`src/rtl/uart_cmd_pkg.sv`:
```
// Shared definitions for the Uart command responder.
// Holds the command/response byte constants, the responder FSM state
// encoding, the read/write mode encoding and the transmit handshake phases.
// Optional feature macro used elsewhere: UART_RESP_TIMEOUT_EN.
package uart_cmd_pkg;

  localparam logic [7:0] OP_READ  = 8'h52;  // 'R'
  localparam logic [7:0] OP_WRITE = 8'h57;  // 'W'
  localparam logic [7:0] ACK_BYTE = 8'h4B;  // 'K'
  localparam logic [7:0] NAK_BYTE = 8'h3F;  // '?'

  localparam int unsigned DEFAULT_TIMEOUT_CYCLES = 50_000_000;
  localparam int          GAP_W                  = 26;

  typedef enum logic [2:0] {
    IDLE,
    GET_ADDR,
    GET_DATA,
    BUS_WR,
    BUS_RD,
    BUS_WAIT,
    TX_REQ,
    TX_BUSY
  } state_t;

  typedef enum logic {
    MODE_RD = 1'b0,
    MODE_WR = 1'b1
  } mode_t;

  typedef enum logic [1:0] {
    HS_IDLE,
    HS_REQ,
    HS_BUSY
  } hs_state_t;

endpackage

```
`src/rtl/uart_tx_handshake.sv`:
```
// Request-hold-until-accepted transmit handshake toward the Uart.
// The Uart only samples write_enable on its baud slice boundary, so the
// request is held (with tx_data stable) until tx_ready is seen low, then the
// block waits for the transmitter to go idle again.
// Ports:
//   clock, reset  - system clock, asynchronous active-high reset
//   start, data   - one-cycle start pulse and the byte to send
//   tx_ready      - Uart transmitter idle
//   tx_data       - byte presented to the Uart
//   write_enable  - held transmit request
//   accepted      - pulse: Uart took the request (tx_ready went low)
//   done          - pulse: transmitter idle again, frame finished
module uart_tx_handshake
  import uart_cmd_pkg::*;
  (
    input  logic       clock,
    input  logic       reset,
    input  logic       start,
    input  logic [7:0] data,
    input  logic       tx_ready,
    output logic [7:0] tx_data,
    output logic       write_enable,
    output logic       accepted,
    output logic       done
  );

  hs_state_t state, next_state;

  // NOTE: state registers use non-blocking assignments so every flop samples
  // pre-edge values regardless of process evaluation order.
  always_ff @(posedge clock or posedge reset) begin
    if (reset) begin
      state   <= HS_IDLE;
      tx_data <= '0;
    end else begin
      state <= next_state;
      if (start && state == HS_IDLE) tx_data <= data;
    end
  end

  // NOTE: every output of this block gets a default first, so no path through
  // the case statement can leave a signal unassigned and infer a latch.
  always_comb begin
    next_state   = state;
    write_enable = 1'b0;
    accepted     = 1'b0;
    done         = 1'b0;
    case (state)
      HS_IDLE: if (start) next_state = HS_REQ;
      HS_REQ: begin
        write_enable = 1'b1;
        if (!tx_ready) begin
          accepted   = 1'b1;
          next_state = HS_BUSY;
        end
      end
      HS_BUSY: begin
        if (tx_ready) begin
          done       = 1'b1;
          next_state = HS_IDLE;
        end
      end
      default: next_state = HS_IDLE;
    endcase
  end

endmodule

```
`src/rtl/uart_cmd_responder.sv`:
```
// Byte-level command responder behind a Uart byte interface.
// Commands: 'R' addr -> reply with register byte; 'W' addr data -> register
// write, reply 'K'; any other opcode -> reply '?'. Bytes arriving while a
// command is executing or its reply is in flight are dropped.
// Optional feature: define UART_RESP_TIMEOUT_EN to abandon a partial command
// after TIMEOUT_CYCLES idle cycles between its bytes (no reply, no bus access).
// Ports:
//   clock, reset                 - system clock, asynchronous active-high reset
//   uart_rx_data, uart_rx_ready  - received byte and its level ready flag
//   uart_tx_data, uart_write_enable, uart_tx_ready - transmit handshake
//   bus_addr, bus_wdata, bus_we, bus_re, bus_rdata  - register bus, 1-cycle read latency
//   busy                         - high whenever a command is in progress
module uart_cmd_responder
  import uart_cmd_pkg::*;
  #(
    parameter int unsigned TIMEOUT_CYCLES = DEFAULT_TIMEOUT_CYCLES
  )
  (
    input  logic       clock,
    input  logic       reset,
    input  logic [7:0] uart_rx_data,
    input  logic       uart_rx_ready,
    output logic [7:0] uart_tx_data,
    output logic       uart_write_enable,
    input  logic       uart_tx_ready,
    output logic [7:0] bus_addr,
    output logic [7:0] bus_wdata,
    output logic       bus_we,
    output logic       bus_re,
    input  logic [7:0] bus_rdata,
    output logic       busy
  );

  state_t     state, next_state;
  mode_t      mode;
  logic       rx_ready_q;
  logic       byte_strb;
  logic       gap_expired;
  logic       hs_start;
  logic [7:0] hs_byte;
  logic       hs_accepted;
  logic       hs_done;

  // rx_ready is a level; a new byte is its rising edge. The history flop
  // resets high so a level already present at reset is not a new byte.
  assign byte_strb = uart_rx_ready & ~rx_ready_q;

  always_ff @(posedge clock or posedge reset) begin
    if (reset) begin
      state      <= IDLE;
      rx_ready_q <= 1'b1;
      mode       <= MODE_RD;
      bus_addr   <= '0;
      bus_wdata  <= '0;
    end else begin
      state      <= next_state;
      rx_ready_q <= uart_rx_ready;
      if (byte_strb) begin
        case (state)
          IDLE:     mode      <= (uart_rx_data == OP_WRITE) ? MODE_WR : MODE_RD;
          GET_ADDR: bus_addr  <= uart_rx_data;
          GET_DATA: bus_wdata <= uart_rx_data;
          default: ;
        endcase
      end
    end
  end

`ifdef UART_RESP_TIMEOUT_EN
  localparam logic [GAP_W-1:0] GAP_LAST = GAP_W'(TIMEOUT_CYCLES - 1);
  logic [GAP_W-1:0] gap_cnt;

  // Counts idle cycles only while waiting for the next byte of a command.
  always_ff @(posedge clock or posedge reset) begin
    if (reset) begin
      gap_cnt <= '0;
    end else if (byte_strb || !(state == GET_ADDR || state == GET_DATA)) begin
      gap_cnt <= '0;
    end else begin
      gap_cnt <= gap_cnt + 1'b1;
    end
  end

  assign gap_expired = (gap_cnt == GAP_LAST);
`else
  assign gap_expired = 1'b0;
`endif

  always_comb begin
    next_state = state;
    hs_start   = 1'b0;
    hs_byte    = NAK_BYTE;
    bus_we     = (state == BUS_WR);
    bus_re     = (state == BUS_RD);
    busy       = (state != IDLE);
    case (state)
      IDLE: begin
        if (byte_strb) begin
          if (uart_rx_data == OP_READ || uart_rx_data == OP_WRITE) begin
            next_state = GET_ADDR;
          end else begin
            hs_start   = 1'b1;
            next_state = TX_REQ;
          end
        end
      end
      GET_ADDR: begin
        if (byte_strb)        next_state = (mode == MODE_RD) ? BUS_RD : GET_DATA;
        else if (gap_expired) next_state = IDLE;
      end
      GET_DATA: begin
        if (byte_strb)        next_state = BUS_WR;
        else if (gap_expired) next_state = IDLE;
      end
      BUS_WR: begin
        hs_start   = 1'b1;
        hs_byte    = ACK_BYTE;
        next_state = TX_REQ;
      end
      BUS_RD: next_state = BUS_WAIT;
      BUS_WAIT: begin
        // Read data is valid exactly one cycle after bus_re.
        hs_start   = 1'b1;
        hs_byte    = bus_rdata;
        next_state = TX_REQ;
      end
      TX_REQ:  if (hs_accepted) next_state = TX_BUSY;
      TX_BUSY: if (hs_done)     next_state = IDLE;
      default: next_state = IDLE;
    endcase
  end

  uart_tx_handshake u_tx (
    .clock        (clock),
    .reset        (reset),
    .start        (hs_start),
    .data         (hs_byte),
    .tx_ready     (uart_tx_ready),
    .tx_data      (uart_tx_data),
    .write_enable (uart_write_enable),
    .accepted     (hs_accepted),
    .done         (hs_done)
  );

endmodule
```
`config.mk`:
```
export PLATFORM = ihp-sg13g2
export DESIGN_NAME = uart_cmd_responder
export DESIGN_NICKNAME = d
export VERILOG_FILES = /design/src/rtl/uart_cmd_pkg.sv /design/src/rtl/uart_tx_handshake.sv /design/src/rtl/uart_cmd_responder.sv
export SDC_FILE = /design/constraint.sdc
export NUM_CORES = 1
export LEC_CHECK = 0
export ABC_AREA = 0
export BUFFER_PORTS_ARGS = -buffer_cell sg13g2_buf_2
export CORE_AREA = 18 18 93 96
export DETAILED_ROUTE_END_ITERATION = 7
export DIE_AREA = 0 0 111 114
export PLACE_DENSITY_LB_ADDON = 0.3
export SKIP_CTS_REPAIR_TIMING = 1
export SYNTH_ARGS = -nofsm -noshare
export SYNTH_HDL_FRONTEND = slang
export SYNTH_SLANG_ARGS = --single-unit
```
`constraint.sdc`:
```
create_clock -name clock -period 1.2 [get_ports clock]
set_input_delay 0 -clock clock [delete_from_list [all_inputs] [get_ports clock]]
set_output_delay 0 -clock clock [all_outputs]
set_load 0.02 [all_outputs]
```
==> results.sh, run 1 <==
export IMPL_num_io_pins=48
export IMPL_cts_root_buf="buf_4"
export IMPL_crit_type="register to register"
export IMPL_peakVddDrop_mv=3.68
export IMPL_finalCriticalPeriod_ps=1090
export IMPL_path_cells="xor2_1 > and3_2 > buf_1 > nor2_1 > a22oi_1"
export IMPL_max_freq_ghz=0.921
export IMPL_yosysTopAreaCell="dfrbpq_1"
export IMPL_track_usage=0.0594
export IMPL_ys_ff_latch=31
export IMPL_synthFlopType="dfrbpq_1"
export IMPL_insertion_delay_ps=210
export IMPL_worst_hold_path_endpoint="u_tx.tx_data[3]"
export IMPL_path_clk_slew_ps=40
export IMPL_grt_max_degree=9
export IMPL_crit_family="simple AND/OR/NAND/NOR gates"
export IMPL_syn_nets=153
export IMPL_report_final_hold_viol_count=0
export IMPL_rr_worst_depth=5
export IMPL_wl_metal4_um=52
export IMPL_setup_violations_final=0
export IMPL_vias=1230
export IMPL_p_int_uw=2200
export IMPL_synthTopCellsByCount="31 x dfrbpq_1, 17 x mux2_1, 13 x nor2_1"
export IMPL_hold_start="bus_rdata[3]"
export IMPL_tightest_slew_ps=255
export IMPL_routed_wl_mm=5.37
export IMPL_crit_fanout=8
export IMPL_rsz0062_at_grt="no"
export IMPL_worstSetupEndpointType="register"
export IMPL_grt_pass1_wl_mm=7.84
export IMPL_routedWlPerCell_um=25.6
export IMPL_maxCapViolCount=0
export IMPL_r2r_slack_ps=110
export IMPL_drive_above_1_share=0.300
export IMPL_syn_area_per_cell_sq_um=20.1
export IMPL_ys_seq_area_frac=0.567
export IMPL_antenna_left=0
export IMPL_start_util=0.476
export IMPL_yosysTopAreaCellShare=0.567
export IMPL_hold_depth=3
export IMPL_cpPeakStageDelay_ps=270
export IMPL_antenna_found_initial=0
export IMPL_timing_rr_start="state[2]"
export IMPL_detailed_place_hpwl_mm=4.11
export IMPL_cts_buffer_depth=2
export IMPL_drcViolationCount=0
export IMPL_cp_start_kind="register"
export IMPL_ys_types=30
export IMPL_die_area_sq_mm=0.0127
export IMPL_switchingPower_uw=651
export IMPL_crit_buf_inv=1
export IMPL_yosysMostFrequentCell="dfrbpq_1"
export IMPL_drt_metal2_wl_mm=2.99
export IMPL_clockPowerShare=0.179
export IMPL_first_global_vias=1215
export IMPL_pwr_share_seq=0.604
export IMPL_io_buffers=47
export IMPL_swShare=0.228
export IMPL_synth_warnings=1
export IMPL_hold_path_class="input port to register"
export IMPL_dieWidth_um=111
export IMPL_p_leak_uw=0.157
export IMPL_p_per_area_mw_per_mm2=819
export IMPL_cts_inserted_buffers=9
export IMPL_setup_ws_ps=115
export IMPL_timing_rr_end="u_tx.tx_data[0]"
export IMPL_drtIter0Drc=87
export IMPL_fanout_violations=0
export IMPL_grt_overflow=0
export IMPL_combPwrFrac=0.218
export IMPL_cts_tree="built"
export IMPL_nNetsFinal=231
export IMPL_ys_top_cells_by_area="dfrbpq_1 57%, mux2_1 12%, nor2_1 3.5%"
export IMPL_required_ps=1280
export IMPL_clock_sinks=31
export IMPL_rows=20
export IMPL_place_congestion=0.529
export IMPL_status="finished, final reports clean"
export IMPL_slowest_stage="dfrbpq_1"
export IMPL_arrival_ps=1170
export IMPL_setup_tns_ps=0
export IMPL_viasPerCell=5.86
export IMPL_multiInputGateArea_sq_mm=0.00102
export IMPL_final_max_slew_violation_count=0
export IMPL_firstDrtPassIters=4
export IMPL_finClkSkew_ps=6.07
export IMPL_fillCellCount=290
export IMPL_seq_area_sq_mm=0.00152
export IMPL_min_period_over_period=0.904
export IMPL_n_tap_cell=0
export IMPL_die_h_um=114
export IMPL_routed_wl_metal3_mm=2.32
export IMPL_area_growth_pct=30.0
export IMPL_syn_cell_area_sq_mm=0.00268
export IMPL_diodes=0
export IMPL_h_tree_depth=3
export IMPL_slew_headroom=0.898
export IMPL_netlist_instances=133
export IMPL_core_area_sq_mm=0.00562
export IMPL_dp_slack_ps=113
==> state kept, by name (all words and copies together) (netlist names) <==
name	flops
state	3
u_tx.state	2
mode	1
bus_addr	8
rx_ready_q	1
bus_wdata	8
u_tx.tx_data	8
==> cell type report <==
class	count	share of cell area
clock buffer	9	0.0375
clock inverter	1	0.00156
inverter	8	0.0125
multi-input combinational	88	0.293
sequential	31	0.436
timing repair buffer	73	0.219
==> routing by layer <==
metal / track usage / share of wire
Metal5: 0 / 0
Metal4: 0 / 0.0097
Metal3: 0.0916 / 0.43
Metal2: 0.156 / 0.56
==> cells in the final DEF (no fill, tap or decap), drive strengths merged, types with 3 or more instances in the layout <==
| master | n |
|---|---|
| inv | 9 |
| nor2b | 3 |
| o21ai | 6 |
| dfrbpq | 31 |
| a21oi | 4 |
| nor2 | 14 |
| mux2 | 17 |
| and2 | 3 |
| buf | 66 |
| a22oi | 7 |
| a21o | 3 |
| dlygate4sd3 | 16 |
| nand2 | 6 |
| nand2b | 7 |
==> power by group through the flow <==
stage	clock, uW	sequential, uW	combinational (uW)
floorplan	0	1790	339
global placement	0	1730	571
detailed placement	0	1730	588
CTS	522	1720	589
global route	569	1740	677
finish	509	1720	620
==> worst register-to-register path, stage delays in order, from the launching register on <==
cell	delay, ps
dfrbpq_1	270
xor2_1	170
and3_2	210
buf_1	170
nor2_1	70
a22oi_1	80
==> how the worst max path moves through the flow <==
stage             start              end  slack, ps  cells past startpoint
2_1_floorplan  state[2]  u_tx.tx_data[6]        200                      5
3_3_place_gp   state[0]  u_tx.tx_data[1]        170                      5
3_5_place_dp   state[1]     bus_wdata[2]        110                      3
4_1_cts        state[1]     bus_wdata[2]        110                      3
5_1_grt        state[0]  u_tx.tx_data[0]         40                      5
6_report       state[2]  u_tx.tx_data[0]        110                      5
==> through the flow <==
step                cell area, sq um  power (uW)  utilization  hold slack, ps  std cells
floorplan                       2680        2130            -            50.8        133
global placement                3080        2300        0.548             145        184
detailed placement              3080        2320        0.548             140        184
finish                          3480        2850        0.619            13.4        210
global route                    3480        2980        0.619            20.6        210
CTS                             3220        2830        0.573           -89.0        194
==> cell families (layout without fill, tap and decap cells) <==
| family | Yosys count | after routing | share of synthesized area |
|---|---|---|---|
| XOR/XNOR | 2 | 2 | 0.0108 |
| AO/OA/AOI/OAI | 22 | 22 | 0.0873 |
| multiplexers | 17 | 17 | 0.115 |
| flip-flops | 31 | 31 | 0.567 |
| buffers and inverters | 14 | 91 | 0.0515 |
| AND/OR/NAND/NOR | 47 | 47 | 0.168 |
No activity file was read; power rests on OpenSTA's default activity.
==> run 2: changes to the inputs <==
Settings changed: SYNTH_HIERARCHICAL from default to 1.
==> results.sh, run 2 <==
export IMPL_fin_util=0.619
export IMPL_top_layer="Metal4"
export IMPL_worst_path_most_repeated_cell="nand2b_1"
export IMPL_max_freq_ghz=0.891
export IMPL_area_growth_pct=30.3
export IMPL_status="complete, but fails checks"
export IMPL_core_area_sq_mm=0.00562
export IMPL_cts_inserted_buffers=9
export IMPL_hold_path_class="input port to register"
export IMPL_track_usage=0.0641
export IMPL_cts_buffer_depth=2
export IMPL_insertion_delay_ps=220
export IMPL_arrival_ps=1220
export IMPL_path_cells="dlygate4sd3_1 > buf_2 > nand2b_1 > nor4_1 > nand2b_1 > nand3_1 > nand2b_2 > nor2_2 > buf_8 > mux2_1"
export IMPL_path_clk_slew_ps=40
export IMPL_finClkSkew_ps=4.72
export IMPL_required_ps=1300
export IMPL_worstSetupEndpointType="register"
export IMPL_syn_nets=148
export IMPL_routed_wl_metal3_mm=2.20
export IMPL_place_congestion=0.524
export IMPL_ys_top_cells_by_area="dfrbpq_1 57%, mux2_1 16%, a21oi_1 3.1%"
export IMPL_cp_start_kind="input port"
export IMPL_final_cell_mix="48 x buf_2, 31 x dfrbpq_1, 24 x mux2_1"
export IMPL_yosysMostFrequentCell="dfrbpq_1"
export IMPL_clock_sinks=31
export IMPL_peakVddDrop_mv=8.66
export IMPL_drive_above_1_share=0.321
export IMPL_grt_pass1_wl_mm=8.38
export IMPL_drt_metal2_wl_mm=3.13
export IMPL_syn_cell_area_sq_mm=0.00267
export IMPL_syn_area_per_cell_sq_um=20.9
export IMPL_h_tree_depth=3
export IMPL_rows=20
export IMPL_violations="negative hold slack"
export IMPL_antenna_found_initial=0
export IMPL_routedWlPerCell_um=26.3
export IMPL_vias=1182
export IMPL_ys_seq_area_frac=0.569
export IMPL_rsz0062_at_grt="no"
export IMPL_cpPeakStageDelay_ps=350
export IMPL_viasPerCell=5.66
export IMPL_antenna_left=0
export IMPL_dieWidth_um=111
export IMPL_first_global_vias=1226
export IMPL_diodes=0
export IMPL_die_area_sq_mm=0.0127
export IMPL_final_common_cell="buf_2"
export IMPL_crit_type="input port to register"
export IMPL_n_tap_cell=0
export IMPL_yosysTopAreaCellShare=0.569
export IMPL_detailed_place_hpwl_mm=4.25
export IMPL_finalCriticalPeriod_ps=1120
export IMPL_fillCellCount=293
export IMPL_wl_metal4_um=168
export IMPL_final_max_slew_violation_count=0
export IMPL_synth_warnings=4
export IMPL_drcViolationCount=0
export IMPL_io_buffers=47
export IMPL_tightest_slew_ps=219
export IMPL_p_per_area_mw_per_mm2=1030
export IMPL_netlist_instances=128
export IMPL_start_util=0.475
export IMPL_die_h_um=114
export IMPL_hold_depth=3
export IMPL_synthTopCellsByCount="31 x dfrbpq_1, 24 x mux2_1, 12 x inv_1"
export IMPL_grt_overflow=0
export IMPL_ys_types=28
export IMPL_setup_violations_final=0
export IMPL_crit_fanout=8
export IMPL_nNetsFinal=230
export IMPL_routed_wl_mm=5.50
export IMPL_ys_ff_latch=31
export IMPL_p_leak_uw=0.156
export IMPL_rr_worst_depth=8
export IMPL_grt_max_degree=9
export IMPL_top_regs="bus_addr (8), bus_wdata (8), u_tx/tx_data (8)"
export IMPL_yosysTopAreaCell="dfrbpq_1"
export IMPL_synthFlopType="dfrbpq_1"
export IMPL_fin_area_sq_mm=0.00348
export IMPL_dpl_cell_area_sq_mm=0.00313
export IMPL_hold_ws_ps=-0.572
export IMPL_slowest_stage="dlygate4sd3_1"
export IMPL_report_final_hold_viol_count=1
export IMPL_maxCapViolCount=0
export IMPL_cts_root_buf="buf_4"
export IMPL_firstDrtPassIters=6
export IMPL_fanout_violations=0
export IMPL_slew_headroom=0.913
export IMPL_drtIter0Drc=82
export IMPL_num_io_pins=48
export IMPL_cts_tree="built"
export IMPL_min_period_over_period=0.935
run 2: final timing paths:
kind	startpoint	to	slack, ps
min in group asynchronous	reset	u_tx/state[0]	50
max in group asynchronous	reset	bus_wdata[5]	760
max reg2reg	state[2]	u_tx/tx_data[7]	90
min	uart_rx_data[2]	mode	-0.6
max	uart_rx_data[6]	u_tx/tx_data[7]	80
min reg2reg	u_tx/state[1]	u_tx/state[0]	300
run 2: final cells by class:
class | count | area (sq um) | share of cell area
Clock buffer | 9 | 131 | 0.0375
Clock inverter | 1 | 5.44 | 0.00156
Inverter | 13 | 83.5 | 0.0240
Multi-Input combinational cell | 80 | 996 | 0.286
Sequential cell | 31 | 1520 | 0.436
Timing Repair Buffer | 75 | 746 | 0.214
run 2: kinds of logic (layout without fill, tap and decap cells):
group,after synthesis,count (layout),synth area share
buffers and inverters,17,98,0.0639
xor gates and xnor gates,1,1,0.00543
DFF,31,31,0.569
muxes,24,24,0.163
AOI/OAI and AO/OA,18,18,0.0672
and+or+nand+nor,37,37,0.132
run 2: critical path, delay by kind of cell:
family	cells	cell delay [ps]
multiplexers	1	140
buffers and inverters	3	530
AND/OR/NAND/NOR	6	560
run 2: per-layer routing:
layer,global-route usage,up-vias
Metal1,-,628
Metal4,0,0
Metal2,0.181,529
Metal3,0.0890,25
Metal5,0,-
run 2: through the flow:
step,total power (uW),cells,setup slack [ps],TNS (ps),hold WS [ps]
after floorplan,2660,128,0.571,0,50.8
after global placement,2990,185,48.2,0,136
after detailed placement,3030,185,8.31,0,143
after CTS,3550,195,-9.31,-12.9,-88.6
after global routing,3750,209,6.62,0,2.85
final,3580,209,78.3,0,-0.572
run 2: where the power goes:
group,switching (uW),internal (uW)
sequential,127,1850
clock,240,276
combinational,540,546
total,908,2670
==> run 3: changes to the inputs <==
Settings changed: PLACE_DENSITY_LB_ADDON 0.3 to 0.25, SETUP_SLACK_MARGIN from default to 0.15.
==> results.sh, run 3 (synthesis gave the netlist of run 2 again) <==
export IMPL_status="complete, but fails checks"
export IMPL_violations="negative hold slack"
export IMPL_start_util=0.475
export IMPL_drtIter0Drc=73
export IMPL_cp_start_kind="register"
export IMPL_routed_wl_mm=5.35
export IMPL_slowest_stage="dfrbpq_2"
export IMPL_area_growth_pct=32.6
export IMPL_num_io_pins=48
export IMPL_hold_path_class="input port to register"
export IMPL_hold_depth=3
export IMPL_firstDrtPassIters=4
export IMPL_die_area_sq_mm=0.0127
export IMPL_peakVddDrop_mv=5.84
export IMPL_finClkSkew_ps=5.43
export IMPL_diodes=0
export IMPL_fillCellCount=313
export IMPL_die_h_um=114
export IMPL_max_freq_ghz=0.907
export IMPL_grt_pass1_wl_mm=7.73
export IMPL_hold_ws_ps=-7.90
export IMPL_cts_inserted_buffers=9
export IMPL_setup_tns_ps=0
export IMPL_antenna_left=0
export IMPL_p_int_uw=2730
export IMPL_final_common_cell="buf_2"
export IMPL_path_clk_slew_ps=40
export IMPL_detailed_place_hpwl_mm=4.12
export IMPL_crit_type="register to register"
export IMPL_setup_violations_final=0
export IMPL_core_area_sq_mm=0.00562
export IMPL_first_global_vias=1179
export IMPL_worstSetupEndpointType="register"
export IMPL_final_max_slew_violation_count=0
export IMPL_io_buffers=47
export IMPL_place_congestion=0.506
export IMPL_crit_fanout=8
export IMPL_fanout_violations=0
export IMPL_cpPeakStageDelay_ps=180
export IMPL_cts_buffer_depth=2
export IMPL_final_cell_mix="48 x buf_2, 29 x dfrbpq_1, 24 x mux2_1"
export IMPL_clockPowerShare=0.159
export IMPL_grt_use_metal2=0.164
export IMPL_clock_sinks=31
export IMPL_n_tap_cell=0
export IMPL_arrival_ps=1200
export IMPL_min_period_over_period=0.918
export IMPL_pwr_share_seq=0.545
export IMPL_path_cells="or2_2 > nor3_2 > nand2b_1 > nand3_1 > nand2b_2 > nor2_2 > buf_8 > mux2_1"
export IMPL_switchingPower_uw=914
export IMPL_crit_family="simple AND/OR/NAND/NOR gates"
export IMPL_combPwrFrac=0.295
export IMPL_top_regs="bus_addr (8), bus_wdata (8), u_tx/tx_data (8)"
export IMPL_viasPerCell=5.43
export IMPL_p_total_uw=3640
export IMPL_p_per_area_mw_per_mm2=1030
export IMPL_drcViolationCount=0
export IMPL_required_ps=1290
export IMPL_nNetsFinal=231
export IMPL_grt_max_degree=9
export IMPL_top_usage_layer="Metal2"
export IMPL_rr_worst_depth=8
export IMPL_crit_buf_inv=1
export IMPL_cp_num_cells=8
export IMPL_antenna_found_initial=0
export IMPL_slew_headroom=0.914
export IMPL_cts_tree="built"
export IMPL_vias=1173
export IMPL_insertion_delay_ps=210
export IMPL_h_tree_depth=3
export IMPL_swShare=0.251
export IMPL_track_usage=0.0596
export IMPL_report_final_hold_viol_count=1
export IMPL_grt_overflow=0
export IMPL_drive_above_1_share=0.324
export IMPL_maxCapViolCount=0
export IMPL_rows=20
export IMPL_p_leak_uw=0.151
export IMPL_cts_root_buf="buf_4"
export IMPL_tightest_slew_ps=215
export IMPL_metal3_usage=0.0862
export IMPL_finalCriticalPeriod_ps=1100
export IMPL_dieWidth_um=111
export IMPL_rsz0062_at_grt="yes"
export IMPL_routedWlPerCell_um=24.8
export IMPL_gr_usage_metal4=0
-- run 3: cell count changes in the layout (fill, tap and decap cells not counted) --
cell / previous run / this run
dfrbpq_2: 0 / 2
buf_4: 10 / 11
dfrbpq_1: 31 / 29
buf_1: 15 / 21
-- run 3: final timing paths --
path	from	endpoint	slack, ps
max	state[1]	u_tx/tx_data[2]	100
min	uart_rx_data[0]	mode	-8
max reg2reg	state[1]	u_tx/tx_data[2]	100
min reg2reg	u_tx/state[1]	u_tx/state[0]	300
max in group asynchronous	reset	rx_ready_q	760
min in group asynchronous	reset	u_tx/tx_data[7]	60
-- run 3: routing by layer --
metal	up-vias	routed length, um
Metal1	638	-
Metal2	513	3010
Metal3	22	2250
Metal4	0	91
Metal5	-	0
-- run 3: cell type report --
| class | count | area [sq um] | share of cell area |
|---|---|---|---|
| clock inverters | 1 | 5.44 | 0.00154 |
| clock buffers | 15 | 174 | 0.0492 |
| inverters | 13 | 83.5 | 0.0236 |
| multi-input cells | 80 | 996 | 0.281 |
| repair buffers | 76 | 760 | 0.215 |
| flip-flops and latches | 31 | 1520 | 0.430 |
-- run 3: power groups by stage --
stage          logic, uW  registers, uW  clock network (uW)
6_report            1080           1990                 581
5_1_grt             1170           2020                 636
4_1_cts             1020           1990                 592
3_5_place_dp        1030           1990                   0
3_3_place_gp        1000           1980                   0
2_1_floorplan        547           2120                   0
-- run 3: through the flow --
stage | setup slack [ps] | util | hold slack, ps | cells | cell area [sq um]
5_1_grt | 36.3 | 0.630 | 10.9 | 216 | 3540
4_1_cts | -28.4 | 0.588 | -88.8 | 200 | 3310
2_1_floorplan | 25.8 | - | 50.8 | 128 | 2690
6_report | 97.9 | 0.630 | -7.90 | 216 | 3540
3_5_place_dp | -22.5 | 0.556 | 142 | 184 | 3130
3_3_place_gp | 55.5 | 0.556 | 136 | 184 | 3130
-- run 3: worst register-to-register path, stage by stage (launching register included) --
cell and delay [ps]:
dfrbpq_2 180, or2_2 140, nor3_2 110, nand2b_1 110, nand3_1 60, nand2b_2 60
nor2_2 70, buf_8 90, mux2_1 150
